===== config.mk =====
export PLATFORM = asap7
export DESIGN_NAME = regfile_param
export DESIGN_NICKNAME = d
export VERILOG_FILES = /design/src/rtl/regfile_param.sv
export SDC_FILE = /design/constraint.sdc
export NUM_CORES = 1
export LEC_CHECK = 0
export BUFFER_PORTS_ARGS = -buffer_cell BUFx2_ASAP7_75t_R
export CAP_MARGIN = 10
export CORE_ASPECT_RATIO = 0.75
export CORE_MARGIN = 1.2
export CORE_UTILIZATION = 55
export CORNER = TC
export CTS_CLUSTER_DIAMETER = 8
export DETAILED_ROUTE_END_ITERATION = 10
export GPL_TIMING_DRIVEN = 0
export HOLD_SLACK_MARGIN = 2.0
export PLACE_DENSITY = 0.76
export SLEW_MARGIN = 20
export SYNTH_ARGS = -nofsm -noshare
export SYNTH_HDL_FRONTEND = slang
export SYNTH_SLANG_ARGS = --single-unit

===== constraint.sdc =====
# times in ps, capacitances in fF
create_clock -name clk -period 597 [get_ports clk]
set_input_delay 89.55 -clock clk [delete_from_list [all_inputs] [get_ports clk]]
set_output_delay 89.55 -clock clk [all_outputs]
set_load 2 [all_outputs]

===== src/rtl/regfile_param.sv =====
// regfile_param: parametrised register file with RA write path, write-first registered read, inc/dec port and sticky address error
module regfile_param #(
    parameter int WIDTH = 16,
    parameter int DEPTH = 9,
    parameter int AW    = 4
) (
    input  logic             clk,
    input  logic             reset,
    input  logic             rd_en,
    input  logic [AW-1:0]    rd_addr,
    output logic [WIDTH-1:0] rd_data,
    output logic             rd_valid,
    input  logic             wr_en,
    input  logic [AW-1:0]    wr_addr,
    input  logic [WIDTH-1:0] wr_data,
    input  logic             ra_we,
    input  logic [WIDTH-1:0] ra_din,
    output logic [WIDTH-1:0] ra_dout,
    input  logic             inc_en,
    input  logic [AW-1:0]    inc_addr,
    input  logic             inc_dn,
    output logic             addr_err
);
    localparam logic [AW:0]    DEPTH_L = DEPTH[AW:0];
    localparam logic [WIDTH-1:0] ONE   = 1;

    logic [WIDTH-1:0] regs [DEPTH];
    logic [WIDTH-1:0] nxt  [DEPTH];
    logic [WIDTH-1:0] rd_next;
    logic             wsel, isel;
    logic             wr_oor, inc_oor, rd_oor;

    assign wr_oor  = wr_en  && ({1'b0, wr_addr}  >= DEPTH_L);
    assign inc_oor = inc_en && ({1'b0, inc_addr} >= DEPTH_L);
    assign rd_oor  = rd_en  && ({1'b0, rd_addr}  >= DEPTH_L);
    assign ra_dout = regs[0];

    // Per-register next value; RA port only exists on index 0
    always_comb begin
        wsel = 1'b0;
        isel = 1'b0;
        for (int i = 0; i < DEPTH; i++) begin
            wsel   = wr_en  && (wr_addr  == AW'(i));
            isel   = inc_en && (inc_addr == AW'(i));
            nxt[i] = (i == 0 && ra_we) ? ra_din :
                     wsel ? wr_data :
                     isel ? (inc_dn ? regs[i] - ONE : regs[i] + ONE) : regs[i];
        end
    end

    // Reads see this edge's update; unmatched (out-of-range) index yields 0
    always_comb begin
        rd_next = '0;
        for (int i = 0; i < DEPTH; i++)
            if (rd_addr == AW'(i)) rd_next = nxt[i];
    end

    always_ff @(posedge clk) begin
        if (reset) begin
            for (int i = 0; i < DEPTH; i++) regs[i] <= '0;
            rd_data  <= '0;
            rd_valid <= 1'b0;
            addr_err <= 1'b0;
        end else begin
            for (int i = 0; i < DEPTH; i++) regs[i] <= nxt[i];
            rd_data  <= rd_en ? rd_next : rd_data;
            rd_valid <= rd_en;
            addr_err <= addr_err | wr_oor | inc_oor | rd_oor;
        end
    end
endmodule


-- Word level (Yosys, flattened, before mapping)
Memories as Yosys holds them, arrays and structs flattened.
Cells that the tools add are included.
- mux-type cells: 49
- reductions and logical operators: 24
- equality and inequality tests: 24
- bitwise logic cells: 12
- $add $sub $neg: 18
- order comparisons: 3
- operators by type and width (cell ; number):
    $mux 16 ; 46
    $add 16x1->16 const B ; 9
    $sub 16x1->16 const B ; 9
    $eq 4x3->1 const B ; 12
    $eq 4x2->1 const B ; 6
    $logic_and 1x1->1 ; 21
    $eq 4x1->1 const B ; 3
    $eq 4x4->1 const B ; 3
    $ge 4x4->1 const B ; 3
    $logic_not 4->1 ; 3
    $or 1x1->1 ; 12
    $mux 1 ; 3
- bits of input ports: 51
- RAM bits: 144
- word-level logic and storage cells: 134
- memories kept: 1
- output and inout port bits: 34
- flip-flop bits (word level): 18
- memory list (memory ; depth ; bits a word ; rd ports ; clocked after Yosys merged registers in ; write ports ; RTL line ; source):
    regs ; 9 ; 16 ; 9 ; 0 ; 9 ; 27 ; logic [WIDTH-1:0] regs [DEPTH];

-- Logic depth before layout (Yosys ltp)
Gate-level depths: netlist of the first run.
- depth after elaboration: 14
- mapped depth: 13
- depth with buffers taken out: 11

-- Worst setup path after synthesis of the first run
OpenSTA, ideal clock, no wires.
- path kind: register -> register
- from: memory regs[2][0] (netlist: regs[0][32])
- to: register rd_data[12]
- arrival: 435.1 ps
- stages on the path, launching flop included: 12
- required time: 590.8 ps
- buffers on the path: 0
- setup slack: 155.7 ps
- clock period less this slack: 441.3 ps
- setup time: 6.2 ps
- cells stage by stage: DFFHQNx1 -> INVx1 -> FAx1 -> AND5x1 -> AO21x1 -> AND5x1 -> OA21x2 -> XNOR2x2 -> OA211x2 -> AO21x1 -> OR4x1 -> OA31x2
- RTL lines (element ; RTL line ; source):
    start: declaration ; 27 ;
    end signal: assignment ; 66 ; rd_data <= rd_en ? rd_next : rd_data;
    end: declaration ; 11 ; output logic [WIDTH-1:0] rd_data,

-- Final worst setup path of the first run
- from: input inc_dn
- to: register rd_data[12]
- longest elaborated chain between the ends: 13
- elaborated cells between the ends (all ways): 37
- those cells by class: mux: 37
- ends and longest elaborated chain (element ; RTL line ; source):
    start: declaration ; 21 ; input logic inc_dn,
    $mux 16 (2 in series) ; 47 ; isel ? (inc_dn ? regs[i] - ONE : regs[i] + ONE) : regs[i];
    $mux 16 ; 46 ; wsel ? wr_data :
    $mux 16 ; 45 ; nxt[i] = (i == 0 && ra_we) ? ra_din :
    $mux 16 (8 in series) ; 55 ; if (rd_addr == AW'(i)) rd_next = nxt[i];
    $mux 16 (*) ; 55 ;
Mark *: on every way between the ends. The rest lies on a longest branch, timed or not.
A chain may end at the register's enable or synchronous reset.

==> results of run 1 <==
## placed cells by master (no fill, tap or decap), types with 105 or more instances in the layout
master and count:
AND2x2 178, OA211x2 114, AO21x1 187, OA21x2 108, NOR2x1 105, NAND2x1 113
DFFHQNx1 162, BUFx2 261, INVx1 144
## critical path, delay by kind of cell
| kind | cells | cell delay [ps] |
|---|---|---|
| and+or+nand+nor | 1 | 31 |
| buffers and inverters | 5 | 319 |
| AOI/OAI and AO/OA | 4 | 124 |
| xor gates and xnor gates | 1 | 37 |
## metal layers
layer	wire, um	part of all wire	vias to the layer above
M1	-	-	7430
M2	2510	0.29	11565
M3	3590	0.42	2822
M4	2010	0.24	502
M5	400	0.047	50
M6	42	0.0049	0
M7	0	0	-
## power breakdown
group	internal [uW]	leakage, uW	switching, uW	total (uW)
Sequential	339	0.0359	11.8	351
Combinational	113	0.200	150	263
Clock	268	0.0127	168	436
## state kept, by name (all words and copies together), names as in the netlist
name	cells
regs	144
rd_data	16
addr_err	1
rd_valid	1
## how the worst max path moves through the flow
| stage | depth (start not counted) | end | slack, ps |
|---|---|---|---|
| after floorplan | 11 | rd_data[12] | 156 |
| after global placement | 11 | rd_data[12] | -27 |
| after detailed placement | 11 | rd_data[12] | -27 |
| after CTS | 11 | rd_data[12] | 55 |
| after global routing | 11 | rd_data[12] | 36 |
| final | 11 | rd_data[12] | 35 |
## cell families after synthesis
kind of cell             Yosys count  share of synthesized area
AND/OR/NAND/NOR                  835                      0.343
flip-flops                       162                      0.204
XOR/XNOR                         136                     0.0943
AO/OA/AOI/OAI                    542                      0.258
buffers and inverters            349                     0.0935
adder cells (fa/ha/maj)            9                    0.00793
## final cells by class
cell class                 instances  area (um^2)  area share
buffer                           204         15.3      0.0613
clock buffer                      23         7.14      0.0286
clock inverter                     9         2.13     0.00852
inverter                         145         6.36      0.0254
multi-input combinational       1522          163       0.652
sequential                       162         47.2       0.189
tap                              130         3.79      0.0152
timing repair buffer              70         5.10      0.0204
## per-stage QoR
| stage | util | cells |
|---|---|---|
| after floorplan | - | 2033 |
| after global placement | 0.580 | 2233 |
| after detailed placement | 0.580 | 2233 |
| after CTS | 0.602 | 2265 |
| after global routing | 0.602 | 2265 |
| final | 0.602 | 2265 |
==> impl_metrics.toml, run 1 <==
[floorplanning]
ioPinCount = 85
die_h_um = 20.2
core.rowCount = 65
start_util = 0.558
dieArea_um2 = 527
core-area_um2 = 415
die_w_um = 26.1

[placement]
place_ws_ps = -26.8
dpl_cell_area_um2 = 241
hpwlAfterDp_um = 6280
place.gp.congestion = 0.710
io_buffer_count = 70

[critical_path]
end_kind = "flip-flop"
critPathArrivalTime_ps = 626
critPathLaunchType = "input pin"
r2r_end = "rd_data[12]"
cp_max_fo = 11
ff2ff_setup_slack_ps = 103
cp_common_cell = "BUFx2"
cpPeakStageDelay_ps = 84
cp_slowest_cell = "INVx1"
worstSetupPathType = "input pin to flip-flop"
cp.required_ps = 660
r2r_cells = 11
worstSetupStartpoint = "inc_dn"
worstPathCellList = "BUFx2 > INVx1 > BUFx2 > BUFx2 > BUFx2 > AOI22x1 > OA21x2 > OR3x1 > XOR2x2 > OA211x2 > OA31x2"
r2r_start = "regs[0][32]"

[yosys]
synthTopCellsByArea = "DFFHQNx1 20%, AO21x1 7.1%, AND2x2 6.7%"
ys_warn_count = 2
syn-num-nets = 2093
yosysTopAreaCellShare = 0.204
syn_area_um2 = 232
synth-seq-cells = 162
netlist.top_cell.by_area = "DFFHQNx1"
ys.flop_type = "DFFHQNx1"
synthArstFlopShare = 0
syn_inst = 2033
synth.distinct_cells = 44
yosysSeqAreaShare = 0.204
avgSynthCellArea_um2 = 0.114
synth_common_cells = "191 x BUFx2, 187 x AO21x1, 178 x AND2x2"
yosysMostFrequentCell = "BUFx2"

[detailed_routing]
vias_per_cell = 9.88
first_iter_violations = 700
vias = 22369
drc = 0
wl_um = 8550
first_pass_iters = 4
ant_nets = 0
post_drt_wl_per_cell_um = 3.77

[clock_tree]
cts_max_path_buffers = 2
path_clk_slew_ps = 15
cts_setup_buffers = 0
clk_latency_ps = 87
h-tree-depth = 4
cts.sinks = 162
numCtsBuffers = 17
cts_hold_buf = 0
cts_tree = "done"
ctsResizeCount = 0
root_buffer = "BUFx8"

[pwr]
p_leak_uw = 0.248
finalPower_uw = 1050
ir_drop_mv = 2.41
p_per_area_nw_per_um2 = 4200

[hold_path]
min_to = "rd_data[9]"
min_path_type = "input pin to flip-flop"
hold_start = "reset"
holdPathStages = 2

[grt]
grt_pass1_vias = 18080
grtUsagem2 = 0.413
track_usage = 0.189
grt_util_m4 = 0.133
grt_max_degree = 17
overflow = 0
top_usage_layer = "M2"
grt_first_pass_wirelength_um = 11700
m3_usage = 0.333

[final_layout]
fin_area_um2 = 250
area_growth_pct = 7.84
final_nets = 2182
fill_cells = 2197
diodes = 0
drive_gt1_frac = 0.421

[sta]
maxSlewViolCount = 0
fin_crit_sh = 0.942
max_slew_margin = 0.563
fin_tns_setup_ps = 0
max_freq_ghz = 1.78
finalHoldViolCount = 0
rsz0062_at_grt = "no"
skew_ps = 10.7
post-route-min-period_ps = 562
tightest_slew_ps = 140
finalSetupViolCount = 0
hold_ws_ps = 31.6
finalWorstSetupSlack_ps = 34.7

[status]
outcome = "finished, final reports clean"

[flow_run]
max_cap_violations = 0
Power figures use the tool's default switching activity.
==> inputs of run 2 (changes only) <==
Settings changed: BUFFER_PORTS_ARGS -buffer_cell BUFx2_ASAP7_75t_R to unset, DONT_BUFFER_PORTS set to 1, PLACE_DENSITY 0.76 to 0.74.
==> run 2 against run 1 <==
Effect of this change: utilization is 1.4 points lower; largest cell class unchanged; wire length hardly changed; final cell count is 3.1% lower; worst setup slack better by 69 ps; non-clock buffer count is 70 lower; sequential share of layout area is 0.46 points higher.
==> impl_metrics.toml, run 2 (same netlist as run 1, synthesis figures left out) <==
[status]
outcome = "finished, final reports clean"

[hold_path]
holdPathStages = 2
min_path_type = "input pin to flip-flop"

[detailed_routing]
first_pass_iters = 4
ant_nets = 0
drc = 0
vias_per_cell = 9.89
first_iter_violations = 695
vias = 21707
post_drt_wl_per_cell_um = 3.90
wl_um = 8550

[sta]
max_freq_ghz = 2.03
max_slew_margin = 0.608
finalWorstSetupSlack_ps = 104
finalSetupViolCount = 0
hold_ws_ps = 12.0
fin_crit_sh = 0.826
skew_ps = 11.8
tightest_slew_ps = 125
fin_tns_setup_ps = 0
rsz0062_at_grt = "no"
maxSlewViolCount = 0
finalHoldViolCount = 0
post-route-min-period_ps = 493

[final_layout]
diodes = 0
final_common_cell = "BUFx2"
largest_reg_flops = 144
final_nets = 2112
largest_registers = "regs x144, rd_data x16"
regMostFlops = "regs"
area_growth_pct = 5.30
drive_gt1_frac = 0.401
final_cell_mix = "191 x BUFx2, 187 x AO21x1, 178 x AND2x2, 162 x DFFHQNx1, 144 x INVx1"

[critical_path]
critPathArrivalTime_ps = 572
end_kind = "flip-flop"
cp.required_ps = 676
cp_max_fo = 7
critPathLaunchType = "flip-flop"
worstSetupPathType = "flip-flop to flip-flop"
r2r_cells = 11

[flow_run]
max_cap_violations = 0

[floorplanning]
dieArea_um2 = 527
core.rowCount = 65
start_util = 0.558
die_w_um = 26.1
core-area_um2 = 415
ioPinCount = 85
die_h_um = 20.2

[clock_tree]
h-tree-depth = 4
cts_max_path_buffers = 2
numCtsBuffers = 17
cts_hold_buf = 0
clk_latency_ps = 88
cts.sinks = 162
path_clk_slew_ps = 15
cts_tree = "done"
root_buffer = "BUFx8"
ctsResizeCount = 0
cts_setup_buffers = 0

[placement]
place_ws_ps = 60.2
place.gp.congestion = 0.716
io_buffer_count = 0
hpwlAfterDp_um = 6330

[grt]
track_usage = 0.189
grtUsagem2 = 0.419
m3_usage = 0.334
overflow = 0
grt_first_pass_wirelength_um = 11600
grt_util_m4 = 0.130
top_usage_layer = "M2"
grt_pass1_vias = 17665
grt_max_degree = 17

[pwr]
finalPower_uw = 1020
p_leak_uw = 0.242
ir_drop_mv = 2.44
p_per_area_nw_per_um2 = 4190
-- run 2: changes by cell type in the layout (fill, tap and decap cells not counted), sizes merged --
cell     delta
INV         +2
BUF        -71
CKINVDC     -2
-- run 2: critical path, cell delays in order, from the launching register on --
cell      delay, ps
DFFHQNx1         79
INVx1            26
FAx1             70
AND4x1           48
AOI211x1         34
OR5x1            52
AO21x1           27
XOR2x2           29
AO21x1           24
AND2x2           24
OR4x1            45
OA31x2           26
-- run 2: worst paths after layout --
kind                            slack, ps         from          end
worst max-delay path                  104  regs[0][48]  rd_data[12]
worst min-delay path                   12   ra_din[13]  regs[0][13]
worst max register to register        104  regs[0][48]  rd_data[12]
worst min register to register         69   rd_data[9]   rd_data[9]
-- run 2: final cells by class --
cell class                 instances  area (um^2)
sequential                       162         47.2
buffer                           204         15.3
fill                            2207          171
tap                              130         3.79
multi-input combinational       1522          163
inverter                         145         6.36
clock buffer                      22         6.94
clock inverter                     9         1.56
-- run 2: power by group --
part           internal, uW  total, uW  switching [uW]
Combinational           107        250             143
Sequential              340        351            11.7
Clock                   259        421             162
-- run 2: per-layer routing --
layer  up-vias  share of wire  wire [um]
M1        7292              -          -
M2       11277           0.30       2530
M3        2682           0.42       3570
M4         411           0.23       2010
M5          45          0.045        386
M6           0         0.0058         50
M7           -              0          0
-- run 2: per-stage QoR --
stage	utilization	std cells	instance area, um^2
6_report	0.588	2194	244
5_1_grt	0.588	2194	244
4_1_cts	0.588	2194	244
3_5_place_dp	0.568	2163	236
3_3_place_gp	0.568	2163	236
2_1_floorplan	-	2033	232
==> inputs of run 3 (changes only) <==
Clock period 597 ps to 510 ps, I/O delays scaled along.
==> run 3 against run 2 <==
Effect of this change: first-iteration DRC count down 0.72%; wire length hardly changed; worst setup slack got worse by 89 ps; die area is the same; fmax fell by 0.50%; hold slack got worse by 3.8 ps; utilization barely moved; cell area about the same; clock skew is 3.3 ps lower; register-to-register slack worse by 89 ps; critical path type unchanged; largest cell class unchanged.
==> impl_metrics.toml, run 3 (same netlist as run 1, synthesis figures left out) <==
[critical_path]
cp_max_fo = 7
cp_slowest_cell = "DFFHQNx1"
cpLargestDelayFamily = "simple AND/OR/NAND/NOR gates"
crit_buf_inv = 1
end_kind = "flip-flop"
r2r_start = "regs[0][32]"
cp.required_ps = 586
critPathLaunchType = "flip-flop"
worstSetupPathType = "flip-flop to flip-flop"
cpPeakStageDelay_ps = 73
critPathArrivalTime_ps = 571
ff2ff_setup_slack_ps = 14
worstPathCellList = "INVx1 > FAx1 > AND5x1 > AO21x1 > AND5x1 > OA21x2 > XNOR2x2 > OA211x2 > AO21x1 > OR4x1 > OA31x2"
r2r_cells = 11
r2r_end = "rd_data[12]"

[clock_tree]
clk_latency_ps = 85
cts_tree = "done"
cts.sinks = 162
cts_hold_buf = 1
cts_setup_buffers = 0
root_buffer = "BUFx8"
path_clk_slew_ps = 15
ctsResizeCount = 0
cts_max_path_buffers = 2
numCtsBuffers = 17
h-tree-depth = 4

[pwr]
p_leak_uw = 0.242
ir_drop_mv = 2.86
p_per_area_nw_per_um2 = 4900
finalPower_uw = 1200

[final_layout]
final_common_cell = "BUFx2"
fill_cells = 2208
final_cell_mix = "192 x BUFx2, 187 x AO21x1, 178 x AND2x2, 162 x DFFHQNx1, 144 x INVx1"
multi_input_area_um2 = 163
final_nets = 2113
regMostFlops = "regs"
largest_reg_flops = 144
largest_registers = "regs x144, rd_data x16"
diodes = 0
area_growth_pct = 5.33
fin_cells = 2195
drive_gt1_frac = 0.401
regArea_um2 = 47.2
fin_area_um2 = 244

[sta]
post-route-min-period_ps = 496
max_freq_ghz = 2.02
skew_ps = 8.50
finalSetupViolCount = 0
maxSlewViolCount = 0
finalWorstSetupSlack_ps = 14.5
fin_crit_sh = 0.972
rsz0062_at_grt = "no"
max_slew_margin = 0.604
fin_tns_setup_ps = 0
tightest_slew_ps = 127
finalHoldViolCount = 0

[grt]
grt_max_degree = 17
grt_first_pass_wirelength_um = 11600
grt_pass1_vias = 17671
track_usage = 0.189
overflow = 0

[placement]
place_ws_ps = -13.7
io_buffer_count = 0
dpl_cell_area_um2 = 236
place.gp.congestion = 0.716
hpwlAfterDp_um = 6330
dp_cells = 2163

[floorplanning]
start_util = 0.558
die_w_um = 26.1
core.rowCount = 65
dieArea_um2 = 527
ioPinCount = 85
core-area_um2 = 415
die_h_um = 20.2

[status]
outcome = "finished, final reports clean"

[detailed_routing]
vias = 21626
vias_per_cell = 9.85
wl_um = 8560
drc = 0
ant_nets = 0
post_drt_wl_per_cell_um = 3.90
first_iter_violations = 690
first_pass_iters = 4

[hold_path]
hold_start = "ra_din[14]"
min_to = "regs[0][14]"
holdPathStages = 1
min_path_type = "input pin to flip-flop"

[flow_run]
max_cap_violations = 0
run 3: changes by cell type in the layout (fill, tap and decap cells not counted), sizes merged:
cell,previous run,this run
BUF,226,227
run 3: cell type report:
cell class,instances,area share
timing repair buffer,1,0.000299
clock buffer,22,0.0284
sequential,162,0.193
tap,130,0.0155
clock inverter,9,0.00639
multi-input combinational,1522,0.667
inverter,145,0.0260
buffer,204,0.0628
run 3: stage by stage:
stage	util	hold slack, ps
2_1_floorplan	-	57.1
3_3_place_gp	0.568	68.0
3_5_place_dp	0.568	68.6
4_1_cts	0.588	3.01
5_1_grt	0.588	5.02
6_report	0.588	8.17
run 3: worst reg2reg max path, stage delays in order, from the launching register on:
cell      delay, ps
DFFHQNx1         73
INVx1            24
FAx1             70
AND5x1           57
AO21x1           30
AND5x1           44
OA21x2           23
XNOR2x2          38
OA211x2          35
AO21x1           24
OR4x1            43
OA31x2           27
run 3: worst max path at each step:
stage / startpoint / endpoint / slack, ps / cells past startpoint
2_1_floorplan: regs[0][32] / rd_data[12] / 69 / 11
3_3_place_gp: inc_dn / rd_data[12] / -12 / 10
3_5_place_dp: inc_dn / rd_data[12] / -14 / 10
4_1_cts: regs[0][32] / rd_data[12] / 24 / 11
5_1_grt: regs[0][48] / rd_data[12] / 8 / 11
6_report: regs[0][32] / rd_data[12] / 14 / 11
run 3: per-layer routing:
| layer | routed length [um] | track usage |
|---|---|---|
| M2 | 2500 | 0.419 |
| M3 | 3600 | 0.334 |
| M7 | 4 | 0 |
| M6 | 47 | 0.00310 |
| M5 | 352 | 0.0480 |
| M4 | 2060 | 0.130 |
run 3: power breakdown:
part           switching (uW)  internal (uW)
Sequential               13.7            398
Clock                     190            303
Combinational             167            125
